Note: the PDK is modified. The flow below ran on ASAP7 with modified .lib files, in which the cells' delays, pin capacitances and power were randomly rescaled. The results are therefore not those of the original ASAP7. The other PDK files (.lef, .gds, wire RC) are unchanged.

===== src/rtl/uart_rx_deserializer_if.sv =====
// Receiver-side bundle: serial pin in, byte holding register and status pulses out.
interface uart_rx_deserializer_if;
    logic       rx;
    logic       data_ack;
    logic [7:0] data_out;
    logic       data_valid;
    logic       parity_error;
    logic       frame_error;
    logic       overrun;
    logic       busy;

    modport master (
        input  rx,
        input  data_ack,
        output data_out,
        output data_valid,
        output parity_error,
        output frame_error,
        output overrun,
        output busy
    );

    modport slave (
        output rx,
        output data_ack,
        input  data_out,
        input  data_valid,
        input  parity_error,
        input  frame_error,
        input  overrun,
        input  busy
    );
endinterface


===== src/rtl/uart_rx_deserializer.sv =====
// Oversampling 8E1 UART receiver: mid-bit sampling, parity/stop checking,
// single-entry valid/ack holding register for the downstream consumer.
module uart_rx_deserializer #(
    parameter int unsigned CLKS_PER_BIT = 434,
    parameter int unsigned HALF_BIT     = CLKS_PER_BIT / 2
) (
    input  logic                   clock,
    input  logic                   reset,
    uart_rx_deserializer_if.master bus
);

    localparam int unsigned CNT_W = $clog2(CLKS_PER_BIT);
    localparam logic [CNT_W-1:0] HALF_LAST = CNT_W'(HALF_BIT - 1);
    localparam logic [CNT_W-1:0] BIT_LAST  = CNT_W'(CLKS_PER_BIT - 1);

    typedef enum logic [2:0] {
        S_IDLE   = 3'd0,
        S_START  = 3'd1,
        S_DATA   = 3'd2,
        S_PARITY = 3'd3,
        S_STOP   = 3'd4,
        S_BREAK  = 3'd5
    } state_t;

    logic             r_sync1;
    logic             r_rx_s;
    state_t           r_state;
    state_t           w_state_next;
    logic [CNT_W-1:0] r_cnt;
    logic [2:0]       r_bit_idx;
    logic [7:0]       r_shift;
    logic             r_par_acc;
    logic             r_par_ok;
    logic [7:0]       r_data_out;
    logic             r_data_valid;
    logic             r_parity_error;
    logic             r_frame_error;
    logic             r_overrun;
    logic             r_busy;

    logic             w_bit_end;
    logic             w_data_tick;
    logic             w_load;
    logic             w_perr;
    logic             w_ferr;
    logic             w_ovr;

    // Two-flop synchroniser; the FSM only ever looks at r_rx_s
    always_ff @(posedge clock or posedge reset) begin
        if (reset) begin
            r_sync1 <= 1'b1;
            r_rx_s  <= 1'b1;
        end else begin
            r_sync1 <= bus.rx;
            r_rx_s  <= r_sync1;
        end
    end

    always_ff @(posedge clock or posedge reset) begin
        if (reset) r_state <= S_IDLE;
        else       r_state <= w_state_next;
    end

    assign w_bit_end   = (r_cnt == BIT_LAST);
    assign w_data_tick = (r_state == S_DATA) && w_bit_end;

    always_comb begin
        w_state_next = r_state;
        case (r_state)
            S_IDLE:   if (!r_rx_s) w_state_next = S_START;
            S_START:  if (r_cnt == HALF_LAST) w_state_next = r_rx_s ? S_IDLE : S_DATA;
            S_DATA:   if (w_bit_end && (r_bit_idx == 3'd7)) w_state_next = S_PARITY;
            S_PARITY: if (w_bit_end) w_state_next = S_STOP;
            S_STOP:   if (w_bit_end) w_state_next = r_rx_s ? S_IDLE : S_BREAK;
            S_BREAK:  if (r_rx_s) w_state_next = S_IDLE;
            default:  w_state_next = S_IDLE;
        endcase
    end

    // Stop-bit verdict; a same-cycle ack frees the holding register for the new byte
    always_comb begin
        w_load = 1'b0;
        w_perr = 1'b0;
        w_ferr = 1'b0;
        w_ovr  = 1'b0;
        if ((r_state == S_STOP) && w_bit_end) begin
            if (!r_rx_s)                           w_ferr = 1'b1;
            else if (!r_par_ok)                    w_perr = 1'b1;
            else if (!r_data_valid || bus.data_ack) w_load = 1'b1;
            else                                   w_ovr  = 1'b1;
        end
    end

    // Baud counter restarts on every state change and at each data bit boundary
    always_ff @(posedge clock or posedge reset) begin
        if (reset) begin
            r_cnt <= '0;
        end else if ((w_state_next != r_state) || w_data_tick) begin
            r_cnt <= '0;
        end else begin
            r_cnt <= r_cnt + CNT_W'(1);
        end
    end

    always_ff @(posedge clock or posedge reset) begin
        if (reset) begin
            r_bit_idx <= 3'd0;
            r_shift   <= 8'd0;
            r_par_acc <= 1'b0;
            r_par_ok  <= 1'b0;
        end else begin
            if ((r_state == S_START) && (w_state_next == S_DATA)) begin
                r_bit_idx <= 3'd0;
                r_par_acc <= 1'b0;
            end else if (w_data_tick) begin
                r_shift[r_bit_idx] <= r_rx_s;
                r_par_acc          <= r_par_acc ^ r_rx_s;
                r_bit_idx          <= r_bit_idx + 3'd1;
            end
            if ((r_state == S_PARITY) && w_bit_end) r_par_ok <= (r_rx_s == r_par_acc);
        end
    end

    always_ff @(posedge clock or posedge reset) begin
        if (reset) begin
            r_data_out     <= 8'd0;
            r_data_valid   <= 1'b0;
            r_parity_error <= 1'b0;
            r_frame_error  <= 1'b0;
            r_overrun      <= 1'b0;
            r_busy         <= 1'b0;
        end else begin
            if (w_load) begin
                r_data_out   <= r_shift;
                r_data_valid <= 1'b1;
            end else if (bus.data_ack) begin
                r_data_valid <= 1'b0;
            end
            r_parity_error <= w_perr;
            r_frame_error  <= w_ferr;
            r_overrun      <= w_ovr;
            r_busy         <= (w_state_next != S_IDLE);
        end
    end

    assign bus.data_out     = r_data_out;
    assign bus.data_valid   = r_data_valid;
    assign bus.parity_error = r_parity_error;
    assign bus.frame_error  = r_frame_error;
    assign bus.overrun      = r_overrun;
    assign bus.busy         = r_busy;

endmodule


===== src/flat_wrapper.sv =====
// flat-port wrapper written by rule: the top's interface ports become plain ports
module uart_rx_deserializer_flat 
#(
    parameter int unsigned CLKS_PER_BIT = 434,
    parameter int unsigned HALF_BIT     = CLKS_PER_BIT / 2
)
  (clock, reset, bus_rx, bus_data_ack, bus_data_out, bus_data_valid, bus_parity_error, bus_frame_error, bus_overrun, bus_busy);
  uart_rx_deserializer_if bus_i ();
  input  logic clock;
  input  logic reset;
  input wire logic [$bits(bus_i.rx)-1:0] bus_rx;
  input wire logic [$bits(bus_i.data_ack)-1:0] bus_data_ack;
  output wire logic [$bits(bus_i.data_out)-1:0] bus_data_out;
  output wire logic [$bits(bus_i.data_valid)-1:0] bus_data_valid;
  output wire logic [$bits(bus_i.parity_error)-1:0] bus_parity_error;
  output wire logic [$bits(bus_i.frame_error)-1:0] bus_frame_error;
  output wire logic [$bits(bus_i.overrun)-1:0] bus_overrun;
  output wire logic [$bits(bus_i.busy)-1:0] bus_busy;
  assign bus_i.rx = bus_rx;
  assign bus_i.data_ack = bus_data_ack;
  assign bus_data_out = bus_i.data_out;
  assign bus_data_valid = bus_i.data_valid;
  assign bus_parity_error = bus_i.parity_error;
  assign bus_frame_error = bus_i.frame_error;
  assign bus_overrun = bus_i.overrun;
  assign bus_busy = bus_i.busy;
  uart_rx_deserializer #(.CLKS_PER_BIT(CLKS_PER_BIT), .HALF_BIT(HALF_BIT)) u_core (.clock(clock), .reset(reset), .bus(bus_i));
endmodule

===== config.mk =====
export PLATFORM = asap7
export DESIGN_NAME = uart_rx_deserializer_flat
export DESIGN_NICKNAME = d
export VERILOG_FILES = /design/src/rtl/uart_rx_deserializer_if.sv /design/src/rtl/uart_rx_deserializer.sv /design/src/flat_wrapper.sv
export SDC_FILE = /design/constraint.sdc
export NUM_CORES = 1
export LEC_CHECK = 0
export BUFFER_PORTS_ARGS = -buffer_cell BUFx3_ASAP7_75t_R
export CORE_MARGIN = 1
export CORE_UTILIZATION = 40
export CORNER = TC
export DETAILED_ROUTE_END_ITERATION = 8
export PLACE_DENSITY = 0.63
export SYNTH_ARGS = -nofsm -noshare
export SYNTH_HDL_FRONTEND = slang
export SYNTH_SLANG_ARGS = --single-unit
export TC_NLDM_LIB_FILES = /design/modified/asap7sc7p5t_AO_RVT_TT_nldm_211120.lib /design/modified/asap7sc7p5t_INVBUF_RVT_TT_nldm_220122.lib /design/modified/asap7sc7p5t_OA_RVT_TT_nldm_211120.lib /design/modified/asap7sc7p5t_SIMPLE_RVT_TT_nldm_211120.lib /design/modified/asap7sc7p5t_SEQ_RVT_TT_nldm_220123.lib

===== constraint.sdc =====
# times in ps, capacitances in fF
create_clock -name clock -period 290 [get_ports clock]
set_input_delay 14.5 -clock clock [delete_from_list [all_inputs] [get_ports clock]]
set_output_delay 14.5 -clock clock [all_outputs]
set_load 0.5 [all_outputs]

===== asap7_excerpts/config.mk =====
# Some lines of asap7/config.mk
# The design's config.mk overrides what is set with ?=.
export DONT_USE_CELLS          = *x1p*_ASAP7* *xp*_ASAP7*
export DONT_USE_CELLS          += SDF* ICG*
export IO_PLACER_H             ?= M4
export IO_PLACER_V             ?= M5
export MIN_ROUTING_LAYER       ?= M2
export MIN_CLK_ROUTING_LAYER   ?= M4
export MAX_ROUTING_LAYER       ?= M7

===== asap7_excerpts/tech.lef =====
# Some lines of asap7/lef/asap7_tech_1x_201209.lef
LAYER M1
  TYPE ROUTING ;
  DIRECTION VERTICAL ;
  PITCH 0.036 ;
  WIDTH 0.018 ;
END M1
LAYER M2
  TYPE ROUTING ;
  DIRECTION HORIZONTAL ;
  WIDTH 0.018 ;
  PITCH 0.045 0.036 ;
END M2
LAYER M3
  TYPE ROUTING ;
  DIRECTION VERTICAL ;
  PITCH 0.036 ;
  WIDTH 0.018 ;
END M3
LAYER M4
  TYPE ROUTING ;
  DIRECTION HORIZONTAL ;
  PITCH 0.048 ;
  WIDTH 0.024 ;
END M4
LAYER M5
  TYPE ROUTING ;
  DIRECTION VERTICAL ;
  PITCH 0.048 ;
  WIDTH 0.024 ;
END M5
LAYER M6
  TYPE ROUTING ;
  DIRECTION HORIZONTAL ;
  PITCH 0.064 ;
  WIDTH 0.032 ;
END M6
LAYER M7
  TYPE ROUTING ;
  DIRECTION VERTICAL ;
  PITCH 0.064 ;
  WIDTH 0.032 ;
  TYPE ROUTING ;
  DIRECTION VERTICAL ;
END M7
# Some lines of asap7/lef/asap7sc7p5t_28_R_1x_220121a.lef
SITE asap7sc7p5t
  CLASS CORE ;
  SIZE 0.054 BY 0.270 ;
END asap7sc7p5t

===== asap7_excerpts/setRC.tcl =====
# Some lines of asap7/setRC.tcl
# kohm/um and fF/um, for estimates until the routed wires are extracted.
set_layer_rc -layer M2 -resistance 4.62311E-02 -capacitance 1.84542E-01
set_layer_rc -layer M3 -resistance 3.63251E-02 -capacitance 1.53955E-01
set_layer_rc -layer M4 -resistance 2.03083E-02 -capacitance 1.89434E-01
set_layer_rc -layer M5 -resistance 1.93005E-02 -capacitance 1.71593E-01
set_layer_rc -layer M6 -resistance 1.18619E-02 -capacitance 1.76146E-01
set_layer_rc -layer M7 -resistance 1.25311E-02 -capacitance 1.47030E-01
set_wire_rc -signal -resistance 3.23151E-02 -capacitance 1.73323E-01
set_wire_rc -clock -resistance 5.13971E-02 -capacitance 1.44549E-01

===== asap7_excerpts/modified/cells.lib =====
/* modified .lib (not the original values) */
/* An excerpt, not the whole library; the values are the modified ones that the flow read. It holds,
   for a selection of cell families, the type with the most instances after synthesis. Some cells of
   the worst setup path after layout are included. Delay tables are given for some arcs of that
   path, cut to the rows and columns near its slews and loads. The other tables are samples, cut to
   their first index points. All files have the units and conditions of the first. Everything else
   is left out. */
/* /design/modified/asap7sc7p5t_AO_RVT_TT_nldm_211120.lib (modified) */
library (asap7sc7p5t_AO_RVT_TT_nldm_211120) {
  delay_model : table_lookup;
  capacitive_load_unit (1,ff);
  leakage_power_unit : "1pW";
  time_unit : "1ps";
  voltage_unit : "1V";
  input_threshold_pct_fall : 50;
  input_threshold_pct_rise : 50;
  nom_voltage : 0.7;
  output_threshold_pct_fall : 50;
  output_threshold_pct_rise : 50;
  slew_lower_threshold_pct_fall : 10;
  slew_lower_threshold_pct_rise : 10;
  slew_upper_threshold_pct_fall : 90;
  slew_upper_threshold_pct_rise : 90;
  lu_table_template (delay_template_7x7_x1) {
    variable_1 : input_net_transition;
    variable_2 : total_output_net_capacitance;
  }
  cell (AOI21x1_ASAP7_75t_R) {
    area : 0.11664;
    leakage_power () {
      value : 162.508;
    }
    pin (Y) {
      direction : output;
      function : "(!A1 * !B) + (!A2 * !B)";
      timing () {
        related_pin : "A1";
        timing_sense : negative_unate;
        timing_type : combinational;
        cell_rise (delay_template_7x7_x1) {
          index_1 ("5, 10, 20");
          index_2 ("0.36, 0.72, 1.44");
          values ( \
            "4.85215, 5.75957, 7.50315", \
            "5.59279, 6.49159, 8.2456", \
            "6.69786, 7.77986, 9.72904" \
          );
        }
      }
    }
    pin (A1) {
      direction : input;
      capacitance : 1.06802;
      rise_capacitance : 1.05488;
      fall_capacitance : 1.06802;
    }
    pin (A2) {
      direction : input;
      capacitance : 0.924757;
      rise_capacitance : 0.924757;
      fall_capacitance : 0.923966;
    }
    pin (B) {
      direction : input;
      capacitance : 1.089;
      rise_capacitance : 1.089;
      fall_capacitance : 1.0871;
    }
  }
}
/* /design/modified/asap7sc7p5t_INVBUF_RVT_TT_nldm_220122.lib (modified) */
library (asap7sc7p5t_INVBUF_RVT_TT_nldm_211120) {
  lu_table_template (delay_template_7x7_x1) {
    variable_1 : input_net_transition;
    variable_2 : total_output_net_capacitance;
  }
  power_lut_template (power_template_7x7_x1) {
    variable_1 : input_transition_time;
    variable_2 : total_output_net_capacitance;
  }
  cell (BUFx2_ASAP7_75t_R) {
    area : 0.0729;
    leakage_power () {
      value : 84.5841;
    }
    pin (Y) {
      direction : output;
      function : "A";
      timing () {
        related_pin : "A";
        timing_sense : positive_unate;
        timing_type : combinational;
        cell_rise (delay_template_7x7_x1) {
          index_1 ("5, 10, 20");
          index_2 ("1.44, 2.88, 5.76");
          values ( \
            "13.5399, 16.1908, 20.9678", \
            "14.9612, 17.5564, 22.4209", \
            "17.5441, 20.1569, 24.9127" \
          );
        }
      }
    }
    pin (A) {
      direction : input;
      capacitance : 0.454137;
      rise_capacitance : 0.454137;
      fall_capacitance : 0.454095;
    }
  }
  cell (INVx1_ASAP7_75t_R) {
    area : 0.04374;
    leakage_power () {
      value : 54.2283;
    }
    pin (Y) {
      direction : output;
      function : "!A";
      timing () {
        related_pin : "A";
        timing_sense : negative_unate;
        timing_type : combinational;
        cell_rise (delay_template_7x7_x1) {
          index_1 ("10, 20");
          index_2 ("0.72, 1.44, 2.88, 5.76");
          values ( \
            "8.0904, 10.8028, 16.101, 26.7263", \
            "10.7817, 14.1998, 19.6831, 30.1855" \
          );
        }
      }
      internal_power () {
        related_pin : "A";
        rise_power (power_template_7x7_x1) {
          index_1 ("5, 10");
          index_2 ("0.72, 1.44, 2.88");
          values ( \
            "0.122792, 0.126005, 0.128175", \
            "0.117399, 0.12043, 0.121359" \
          );
        }
      }
    }
    pin (A) {
      direction : input;
      capacitance : 0.458747;
      rise_capacitance : 0.458747;
      fall_capacitance : 0.458539;
    }
  }
}
/* /design/modified/asap7sc7p5t_OA_RVT_TT_nldm_211120.lib (modified) */
library (asap7sc7p5t_OA_RVT_TT_nldm_211120) {
  lu_table_template (delay_template_7x7_x1) {
    variable_1 : input_net_transition;
    variable_2 : total_output_net_capacitance;
  }
  cell (OA21x2_ASAP7_75t_R) {
    area : 0.10206;
    leakage_power () {
      value : 220.499;
    }
    pin (Y) {
      direction : output;
      function : "(A1 * B) + (A2 * B)";
      timing () {
        related_pin : "A1";
        timing_sense : positive_unate;
        timing_type : combinational;
        cell_rise (delay_template_7x7_x1) {
          index_1 ("5, 10");
          index_2 ("1.44, 2.88");
          values ( \
            "13.4623, 15.8161", \
            "14.433, 16.7852" \
          );
        }
      }
    }
    pin (A1) {
      direction : input;
      capacitance : 0.52695;
      rise_capacitance : 0.519788;
      fall_capacitance : 0.52695;
    }
    pin (A2) {
      direction : input;
      capacitance : 0.555646;
      rise_capacitance : 0.554728;
      fall_capacitance : 0.555646;
    }
    pin (B) {
      direction : input;
      capacitance : 0.544021;
      rise_capacitance : 0.544021;
      fall_capacitance : 0.536855;
    }
  }
}
/* /design/modified/asap7sc7p5t_SIMPLE_RVT_TT_nldm_211120.lib (modified) */
library (asap7sc7p5t_SIMPLE_RVT_TT_nldm_211120) {
  lu_table_template (delay_template_7x7_x1) {
    variable_1 : input_net_transition;
    variable_2 : total_output_net_capacitance;
  }
  power_lut_template (power_template_7x7_x1) {
    variable_1 : input_transition_time;
    variable_2 : total_output_net_capacitance;
  }
  cell (AND3x1_ASAP7_75t_R) {
    area : 0.08748;
    leakage_power () {
      value : 94.7144;
    }
    pin (Y) {
      direction : output;
      function : "(A * B * C)";
    }
    pin (A) {
      direction : input;
      capacitance : 0.460009;
      rise_capacitance : 0.4595;
      fall_capacitance : 0.460009;
    }
    pin (B) {
      direction : input;
      capacitance : 0.431352;
      rise_capacitance : 0.431352;
      fall_capacitance : 0.422059;
    }
    pin (C) {
      direction : input;
      capacitance : 0.430786;
      rise_capacitance : 0.430786;
      fall_capacitance : 0.420636;
    }
  }
  cell (AND4x1_ASAP7_75t_R) {
    area : 0.10206;
    pin (Y) {
      direction : output;
      function : "(A * B * C * D)";
      timing () {
        related_pin : "A";
        timing_sense : positive_unate;
        timing_type : combinational;
        cell_rise (delay_template_7x7_x1) {
          index_1 ("10, 20, 40");
          index_2 ("5.76, 11.52");
          values ( \
            "43.7994, 63.6888", \
            "46.0476, 65.9488", \
            "50.6048, 70.5315" \
          );
        }
      }
    }
    pin (A) {
      direction : input;
      capacitance : 0.463804;
      rise_capacitance : 0.462901;
      fall_capacitance : 0.463804;
    }
    pin (B) {
      direction : input;
      capacitance : 0.430966;
      rise_capacitance : 0.430966;
      fall_capacitance : 0.422112;
    }
    pin (C) {
      direction : input;
      capacitance : 0.428457;
      rise_capacitance : 0.428457;
      fall_capacitance : 0.41815;
    }
    pin (D) {
      direction : input;
      capacitance : 0.442868;
      rise_capacitance : 0.442868;
      fall_capacitance : 0.432746;
    }
  }
  cell (NAND2x1_ASAP7_75t_R) {
    area : 0.08748;
    leakage_power () {
      value : 72.9884;
    }
    pin (Y) {
      direction : output;
      function : "(!A) + (!B)";
      timing () {
        related_pin : "A";
        timing_sense : negative_unate;
        timing_type : combinational;
        cell_rise (delay_template_7x7_x1) {
          index_1 ("5, 10");
          index_2 ("0.72, 1.44");
          values ( \
            "8.09414, 10.4062", \
            "9.43215, 11.8201" \
          );
        }
      }
    }
    pin (A) {
      direction : input;
      capacitance : 0.792146;
      rise_capacitance : 0.792146;
      fall_capacitance : 0.763177;
    }
    pin (B) {
      direction : input;
      capacitance : 0.792265;
      rise_capacitance : 0.791074;
      fall_capacitance : 0.792265;
    }
  }
  cell (NOR2x1_ASAP7_75t_R) {
    area : 0.08748;
    leakage_power () {
      value : 50.0583;
    }
    pin (Y) {
      direction : output;
      function : "(!A * !B)";
      timing () {
        related_pin : "A";
        timing_sense : negative_unate;
        timing_type : combinational;
        cell_rise (delay_template_7x7_x1) {
          index_1 ("5, 10");
          index_2 ("0.72, 1.44, 2.88");
          values ( \
            "7.40693, 9.64603, 14.0571", \
            "8.60691, 10.8637, 15.2977" \
          );
        }
      }
    }
    pin (A) {
      direction : input;
      capacitance : 1.07146;
      rise_capacitance : 1.03121;
      fall_capacitance : 1.07146;
    }
    pin (B) {
      direction : input;
      capacitance : 1.08838;
      rise_capacitance : 1.08838;
      fall_capacitance : 1.08574;
    }
  }
  cell (OR3x1_ASAP7_75t_R) {
    area : 0.08748;
    leakage_power () {
      value : 63.2234;
    }
    pin (Y) {
      direction : output;
      function : "(A) + (B) + (C)";
      internal_power () {
        related_pin : "C";
        rise_power (power_template_7x7_x1) {
          index_1 ("5, 10, 20");
          index_2 ("0.72, 1.44");
          values ( \
            "0.156489, 0.163037", \
            "0.15072, 0.157145", \
            "0.144714, 0.149739" \
          );
        }
      }
    }
    pin (A) {
      direction : input;
      capacitance : 0.538273;
      rise_capacitance : 0.538273;
      fall_capacitance : 0.536365;
    }
    pin (B) {
      direction : input;
      capacitance : 0.503286;
      rise_capacitance : 0.492986;
      fall_capacitance : 0.503286;
    }
    pin (C) {
      direction : input;
      capacitance : 0.503547;
      rise_capacitance : 0.492285;
      fall_capacitance : 0.503547;
    }
  }
  cell (OR3x2_ASAP7_75t_R) {
    area : 0.10206;
    pin (Y) {
      direction : output;
      function : "(A) + (B) + (C)";
      timing () {
        related_pin : "A";
        timing_sense : positive_unate;
        timing_type : combinational;
        cell_rise (delay_template_7x7_x1) {
          index_1 ("20, 40");
          index_2 ("1.44, 2.88");
          values ( \
            "12.6356, 14.6451", \
            "15.5933, 17.6218" \
          );
        }
      }
    }
    pin (A) {
      direction : input;
      capacitance : 0.538229;
      rise_capacitance : 0.538229;
      fall_capacitance : 0.537552;
    }
    pin (B) {
      direction : input;
      capacitance : 0.501512;
      rise_capacitance : 0.491164;
      fall_capacitance : 0.501512;
    }
    pin (C) {
      direction : input;
      capacitance : 0.528228;
      rise_capacitance : 0.517694;
      fall_capacitance : 0.528228;
    }
  }
  cell (TIEHIx1_ASAP7_75t_R) {
    area : 0.04374;
    leakage_power () {
      value : 0.596246;
    }
    pin (H) {
      direction : output;
      function : "1";
    }
  }
  cell (XNOR2x2_ASAP7_75t_R) {
    area : 0.16038;
    leakage_power () {
      value : 300.402;
    }
    pin (Y) {
      direction : output;
      function : "(A * B) + (!A * !B)";
      timing () {
        related_pin : "A";
        timing_sense : positive_unate;
        timing_type : combinational;
        when : "B";
        cell_rise (delay_template_7x7_x1) {
          index_1 ("5, 10, 20");
          index_2 ("1.44, 2.88");
          values ( \
            "18.5456, 21.6754", \
            "19.5234, 22.6529", \
            "21.4274, 24.5464" \
          );
        }
      }
    }
    pin (A) {
      direction : input;
      capacitance : 0.855936;
      rise_capacitance : 0.852186;
      fall_capacitance : 0.855936;
    }
    pin (B) {
      direction : input;
      capacitance : 0.827506;
      rise_capacitance : 0.827506;
      fall_capacitance : 0.735478;
    }
  }
}
/* /design/modified/asap7sc7p5t_SEQ_RVT_TT_nldm_220123.lib (modified) */
library (asap7sc7p5t_SEQ_RVT_TT_nldm_220123) {
  lu_table_template (delay_template_7x7) {
    variable_1 : input_net_transition;
    variable_2 : total_output_net_capacitance;
  }
  power_lut_template (passive_power_template_7x1) {
    variable_1 : input_transition_time;
  }
  cell (DFFASRHQNx1_ASAP7_75t_R) {
    area : 0.37908;
    leakage_power () {
      value : 230.844;
    }
    pin (QN) {
      direction : output;
      function : "IQN";
      timing () {
        related_pin : "CLK";
        timing_sense : non_unate;
        timing_type : rising_edge;
        cell_fall (delay_template_7x7) {
          index_1 ("20, 40, 80");
          index_2 ("1.44, 2.88");
          values ( \
            "32.8728, 37.5992", \
            "35.8186, 40.5464", \
            "40.0921, 44.8212" \
          );
        }
      }
    }
    pin (CLK) {
      direction : input;
      capacitance : 0.476786;
      rise_capacitance : 0.476786;
      fall_capacitance : 0.474929;
      internal_power () {
        when : "(!D * !RESETN * !SETN * !QN)";
        rise_power (passive_power_template_7x1) {
          index_1 ("5, 10, 20");
          values ( \
            "0.360469, 0.356546, 0.349958" \
          );
        }
      }
    }
    pin (D) {
      direction : input;
      capacitance : 0.578529;
      rise_capacitance : 0.578529;
      fall_capacitance : 0.575518;
    }
    pin (RESETN) {
      direction : input;
      capacitance : 0.761984;
      rise_capacitance : 0.761984;
      fall_capacitance : 0.759444;
    }
    pin (SETN) {
      direction : input;
      capacitance : 1.11183;
      rise_capacitance : 1.10956;
      fall_capacitance : 1.11183;
    }
    ff (IQN,IQNN) {
      clear : "!SETN";
      clocked_on : "CLK";
      next_state : "!D";
      preset : "!RESETN";
    }
  }
}

# results with the modified .lib
---- The excerpt's cells in the synthesized netlist ----
instances and area
  cell type         count  area of all instances (um2)
  DFFASRHQNx1       40     15.163
  INVx1             31     1.356
  OR3x1             15     1.312
  NAND2x1           14     1.225
  OA21x2            12     1.225
  AND3x1            12     1.050
  AND4x1            10     1.021
  XNOR2x2           8      1.283
  AOI21x1           7      0.816
  NOR2x1            4      0.350
  BUFx2             4      0.292
  OR3x2             1      0.102
  TIEHIx1           1      0.044
  other types (21)  49     5.861
  all cells         208    31.099

---- Cell delays on the worst setup path of the routed design ----
Extracted parasitics: loads include the wires, and delays are computed at the effective capacitance, not at the whole load.
launch
  kind .................................... register to register
  clock arrival at the launching flip-flop .. 41.2 ps
arc by arc
  cell type    timing arc  transitions   wire delay to the input (ps)  input slew (ps)  fanout  output load (fF)  cell delay (ps)
  DFFASRHQNx1  CLK -> QN   rise -> fall  0.0                           30.5             4       2.85              39.0
  INVx1        A -> Y      fall -> rise  0.1                           19.9             2       1.48              14.3
  AND4x1       A -> Y      rise -> rise  0.0                           16.8             8       6.90              48.7
  AND5x1       B -> Y      rise -> rise  1.2                           59.8             2       1.67              44.6
  OR3x2        A -> Y      rise -> rise  0.2                           21.5             3       1.97              13.5
  OR3x4        B -> Y      rise -> rise  0.2                           7.9              9       5.63              14.8
  AND4x2       C -> Y      rise -> rise  1.4                           12.6             1       0.74              29.8
end of the path
  arrival ................................. 248.9 ps
  data required time ...................... 324.1 ps
  slack ................................... 75.2 ps

# results with the modified .lib
==> flow_summary.json <==
{
  "power_frac_clock_pct": 40.5,
  "num_vias": 2045,
  "post-dp-hpwl_microns": 369.9,
  "skew_ps": 4.158,
  "io-pin-count": 17,
  "gp_congestion": 0.5091,
  "cts_max_level": 2,
  "internal_power_uw": 198.6,
  "syn_to_final_growth_pct": 17.82,
  "switching_share_pct": 24.20,
  "p_sw_uw": 63.41,
  "cp.arrival_ps": 249,
  "cts.sinks": 40,
  "reg2regPathDepth": 6,
  "p_seq_share_pct": 54.4,
  "cpPeakStageDelay_ps": 49,
  "cts_tree": "done",
  "post-place-ws_ps": 78.74,
  "pwr-share-comb_pct": 5.1,
  "tns_ps": 0,
  "r2r_slack_ps": 75,
  "r2r_end": "u_core.r_cnt[0]",
  "critPathKind": "reg -> reg",
  "io_buffers": 16,
  "leakagePower_uw": 0.02678,
  "synth_top_flop_cell": "DFFASRHQNx1",
  "clockBufferDepth": 2,
  "grt_max_degree": 19,
  "fillers": 402,
  "status": "complete, no violations",
  "path_cells": "INVx1 -> AND4x1 -> AND5x1 -> OR3x2 -> OR3x4 -> AND4x2",
  "via_per_inst": 6.104,
  "synth_area_per_cell_sq_um": 0.1495,
  "routed_wl_microns": 495,
  "path_buf_inv": 1,
  "grt_usage_pct": 5.671,
  "hp-class": "in -> async",
  "netlist_area_sq_um": 31.10,
  "path_clk_slew_ps": 30,
  "cts_root_buffer": "BUFx2",
  "drv_slew": 0,
  "die_area_sq_um": 117.0,
  "coreArea_sq_um": 75.58,
  "cts-buffers-inserted": 5,
  "nNetsFinal": 274,
  "grt_first_pass_wirelength_microns": 855,
  "worstSetupEndpointType": "flop",
  "r2r_start": "u_core.r_cnt[4]",
  "max-vdd-ir-drop_mv": 2.242,
  "drc": 0,
  "period_minus_slack_ps": 214.8,
  "power.density_nw_per_um2": 7151,
  "worst_slew_margin_rel_pct": 61.32,
  "maxCapViolations": 0,
  "finalCritPeriodShare_pct": 74.07,
  "clk_latency_ps": 41,
  "critPathMaxFanout": 9,
  "rows": 32,
  "synth_warnings": 1,
  "cp-start-kind": "flop",
  "fp.dieH_microns": 10.82,
  "crit_family": "simple AND/OR/NAND/NOR gates",
  "drive_gt1_share_pct": 29.52,
  "rsz0062_at_grt": "no",
  "diodes": 0,
  "max_clock_freq_mhz": 4655,
  "ant_nets": 0,
  "hold_viol": 0,
  "cp.required_ps": 324,
  "syn_inst": 208,
  "tightest_slew_ps": 123.8,
  "wire_per_inst_microns": 1.478,
  "grt_pass1_vias": 1930,
  "initial_core_util_pct": 41.15,
  "synth_seq_area_share_pct": 48.76,
  "first_pass_iters": 3,
  "setup_violations": 0,
  "grt_overflow": 0,
  "die_x_microns": 10.82,
  "drtIter0Drc": 80,
  "ys_ff_latch": 40,
  "async_flop_share_pct": 100.0,
  "setup_slack_ps": 75.19,
  "ys_types": 34,
  "cpMaxStageDelayCell": "AND4x1"
}
==> through the flow <==
step | power [uW] | area (sq um) | hold slack [ps] | utilization [%] | instances
2_1_floorplan | 155.5 | 32.81 | 9.104 | - | 247
3_3_place_gp | 158.5 | 35.55 | 20.23 | 47.03 | 321
3_5_place_dp | 158.6 | 35.55 | 20.25 | 47.03 | 321
4_1_cts | 263.5 | 36.64 | 11.00 | 48.48 | 335
5_1_grt | 267.8 | 36.64 | 9.608 | 48.48 | 335
6_report | 262.0 | 36.64 | 11.18 | 48.48 | 335
==> kinds of logic (layout without fill, tap and decap cells) <==
| logic type | Yosys count | in the layout | share of synthesized area [%] |
|---|---|---|---|
| AO/OA/AOI/OAI | 31 | 31 | 11.35 |
| XOR/XNOR | 10 | 10 | 5.157 |
| buffers and inverters | 41 | 65 | 6.985 |
| flip-flops | 40 | 40 | 48.76 |
| other | 1 | 40 | 0.1406 |
| AND/OR/NAND/NOR | 85 | 85 | 27.61 |
==> worst max-delay path by stage <==
stage | from | to | slack [ps] | cells after the start
finish | u_core.r_cnt[4] | u_core.r_cnt[0] | 75 | 6
global route | u_core.r_cnt[4] | u_core.r_cnt[0] | 70 | 6
CTS | u_core.r_cnt[4] | u_core.r_cnt[0] | 77 | 6
detailed placement | u_core.r_cnt[4] | u_core.r_cnt[0] | 79 | 6
global placement | u_core.r_cnt[4] | u_core.r_cnt[0] | 82 | 6
floorplan | u_core.r_cnt[0] | u_core.r_cnt[0] | 96 | 6
==> Yosys cell counts (all sizes together) (3+ instances only) <==
cell type	count	share of area, %
NAND2	14	3.9
AO21	3	0.84
BUF	8	2.3
AND5	5	3.0
INV	33	4.7
OA21	12	3.9
XNOR2	8	4.1
AOI21	7	2.6
OAI21	3	1.1
OR5	3	1.2
NOR2	4	1.1
AND2	7	2.0
OR3	17	5.0
OR4	3	0.98
DFFASRHQN	40	49
AND4	17	5.9
AND3	12	3.4
==> power groups by stage <==
| stage | Clock (uW) | Combinational, uW | Sequential [uW] |
|---|---|---|---|
| floorplan | 0 | 8.40 | 147 |
| global placement | 0 | 11.0 | 148 |
| detailed placement | 0 | 11.0 | 148 |
| CTS | 108 | 13.2 | 143 |
| global route | 111 | 14.2 | 143 |
| finish | 106 | 13.2 | 143 |
==> worst register-to-register path, stage by stage (launching register included) <==
cell and delay, ps:
DFFASRHQNx1 39, INVx1 14, AND4x1 49, AND5x1 46
OR3x2 14, OR3x4 15, AND4x2 31
==> routing by layer <==
| metal | GRT usage [%] | vias to the layer above | routed length [microns] |
|---|---|---|---|
| M7 | 0 | - | 0 |
| M3 | 11.20 | 91 | 240 |
| M5 | 1.444 | 0 | 9 |
| M2 | 13.07 | 1149 | 197 |
| M4 | 1.996 | 8 | 46 |
| M1 | - | 797 | - |
| M6 | 0 | 0 | 0 |
==> area by class of cell <==
| class | count | area [sq um] | area share (%) |
|---|---|---|---|
| flip-flops and latches | 40 | 15.16 | 41.38 |
| multi-input cells | 126 | 13.72 | 37.45 |
| repair buffers | 24 | 2.012 | 5.491 |
| well taps | 64 | 1.866 | 5.094 |
| tie cells | 40 | 1.750 | 4.775 |
| inverters | 33 | 1.473 | 4.019 |
| clock buffers | 6 | 0.5103 | 1.393 |
| clock inverters | 2 | 0.1458 | 0.3979 |
==> what timing repair did <==
| action | in CTS | in global routing |
|---|---|---|
| setup buffers | 0 | 0 |
| endpoints found under the hold margin | 3 | 0 |
| gates resized for setup | 0 | 0 |
| hold buffers | 6 | 0 |
==> sequential cells by signal, summed over array words and instances (netlist names) <==
name and flops:
u_core.r_bit_idx 3, u_core.r_shift 8, u_core.bus.frame_error 1, u_core.r_par_ok 1, u_core.r_par_acc 1, u_core.bus.data_out 8, u_core.r_sync1 1, u_core.bus.data_valid 1
u_core.bus.busy 1, u_core.r_cnt 9, u_core.r_state 3, u_core.r_rx_s 1, u_core.bus.parity_error 1, u_core.bus.overrun 1
==> layout by cell type (no fill, tap or decap), types with 8 or more instances in the layout <==
master,instances
DFFASRHQNx1,40
TIEHIx1,40
INVx1,31
BUFx3,18
OR3x1,15
NAND2x1,14
OA21x2,12
AND3x1,12
BUFx2,11
AND4x1,10
XNOR2x2,8
Note: power is estimated with default switching activity, not from simulation.
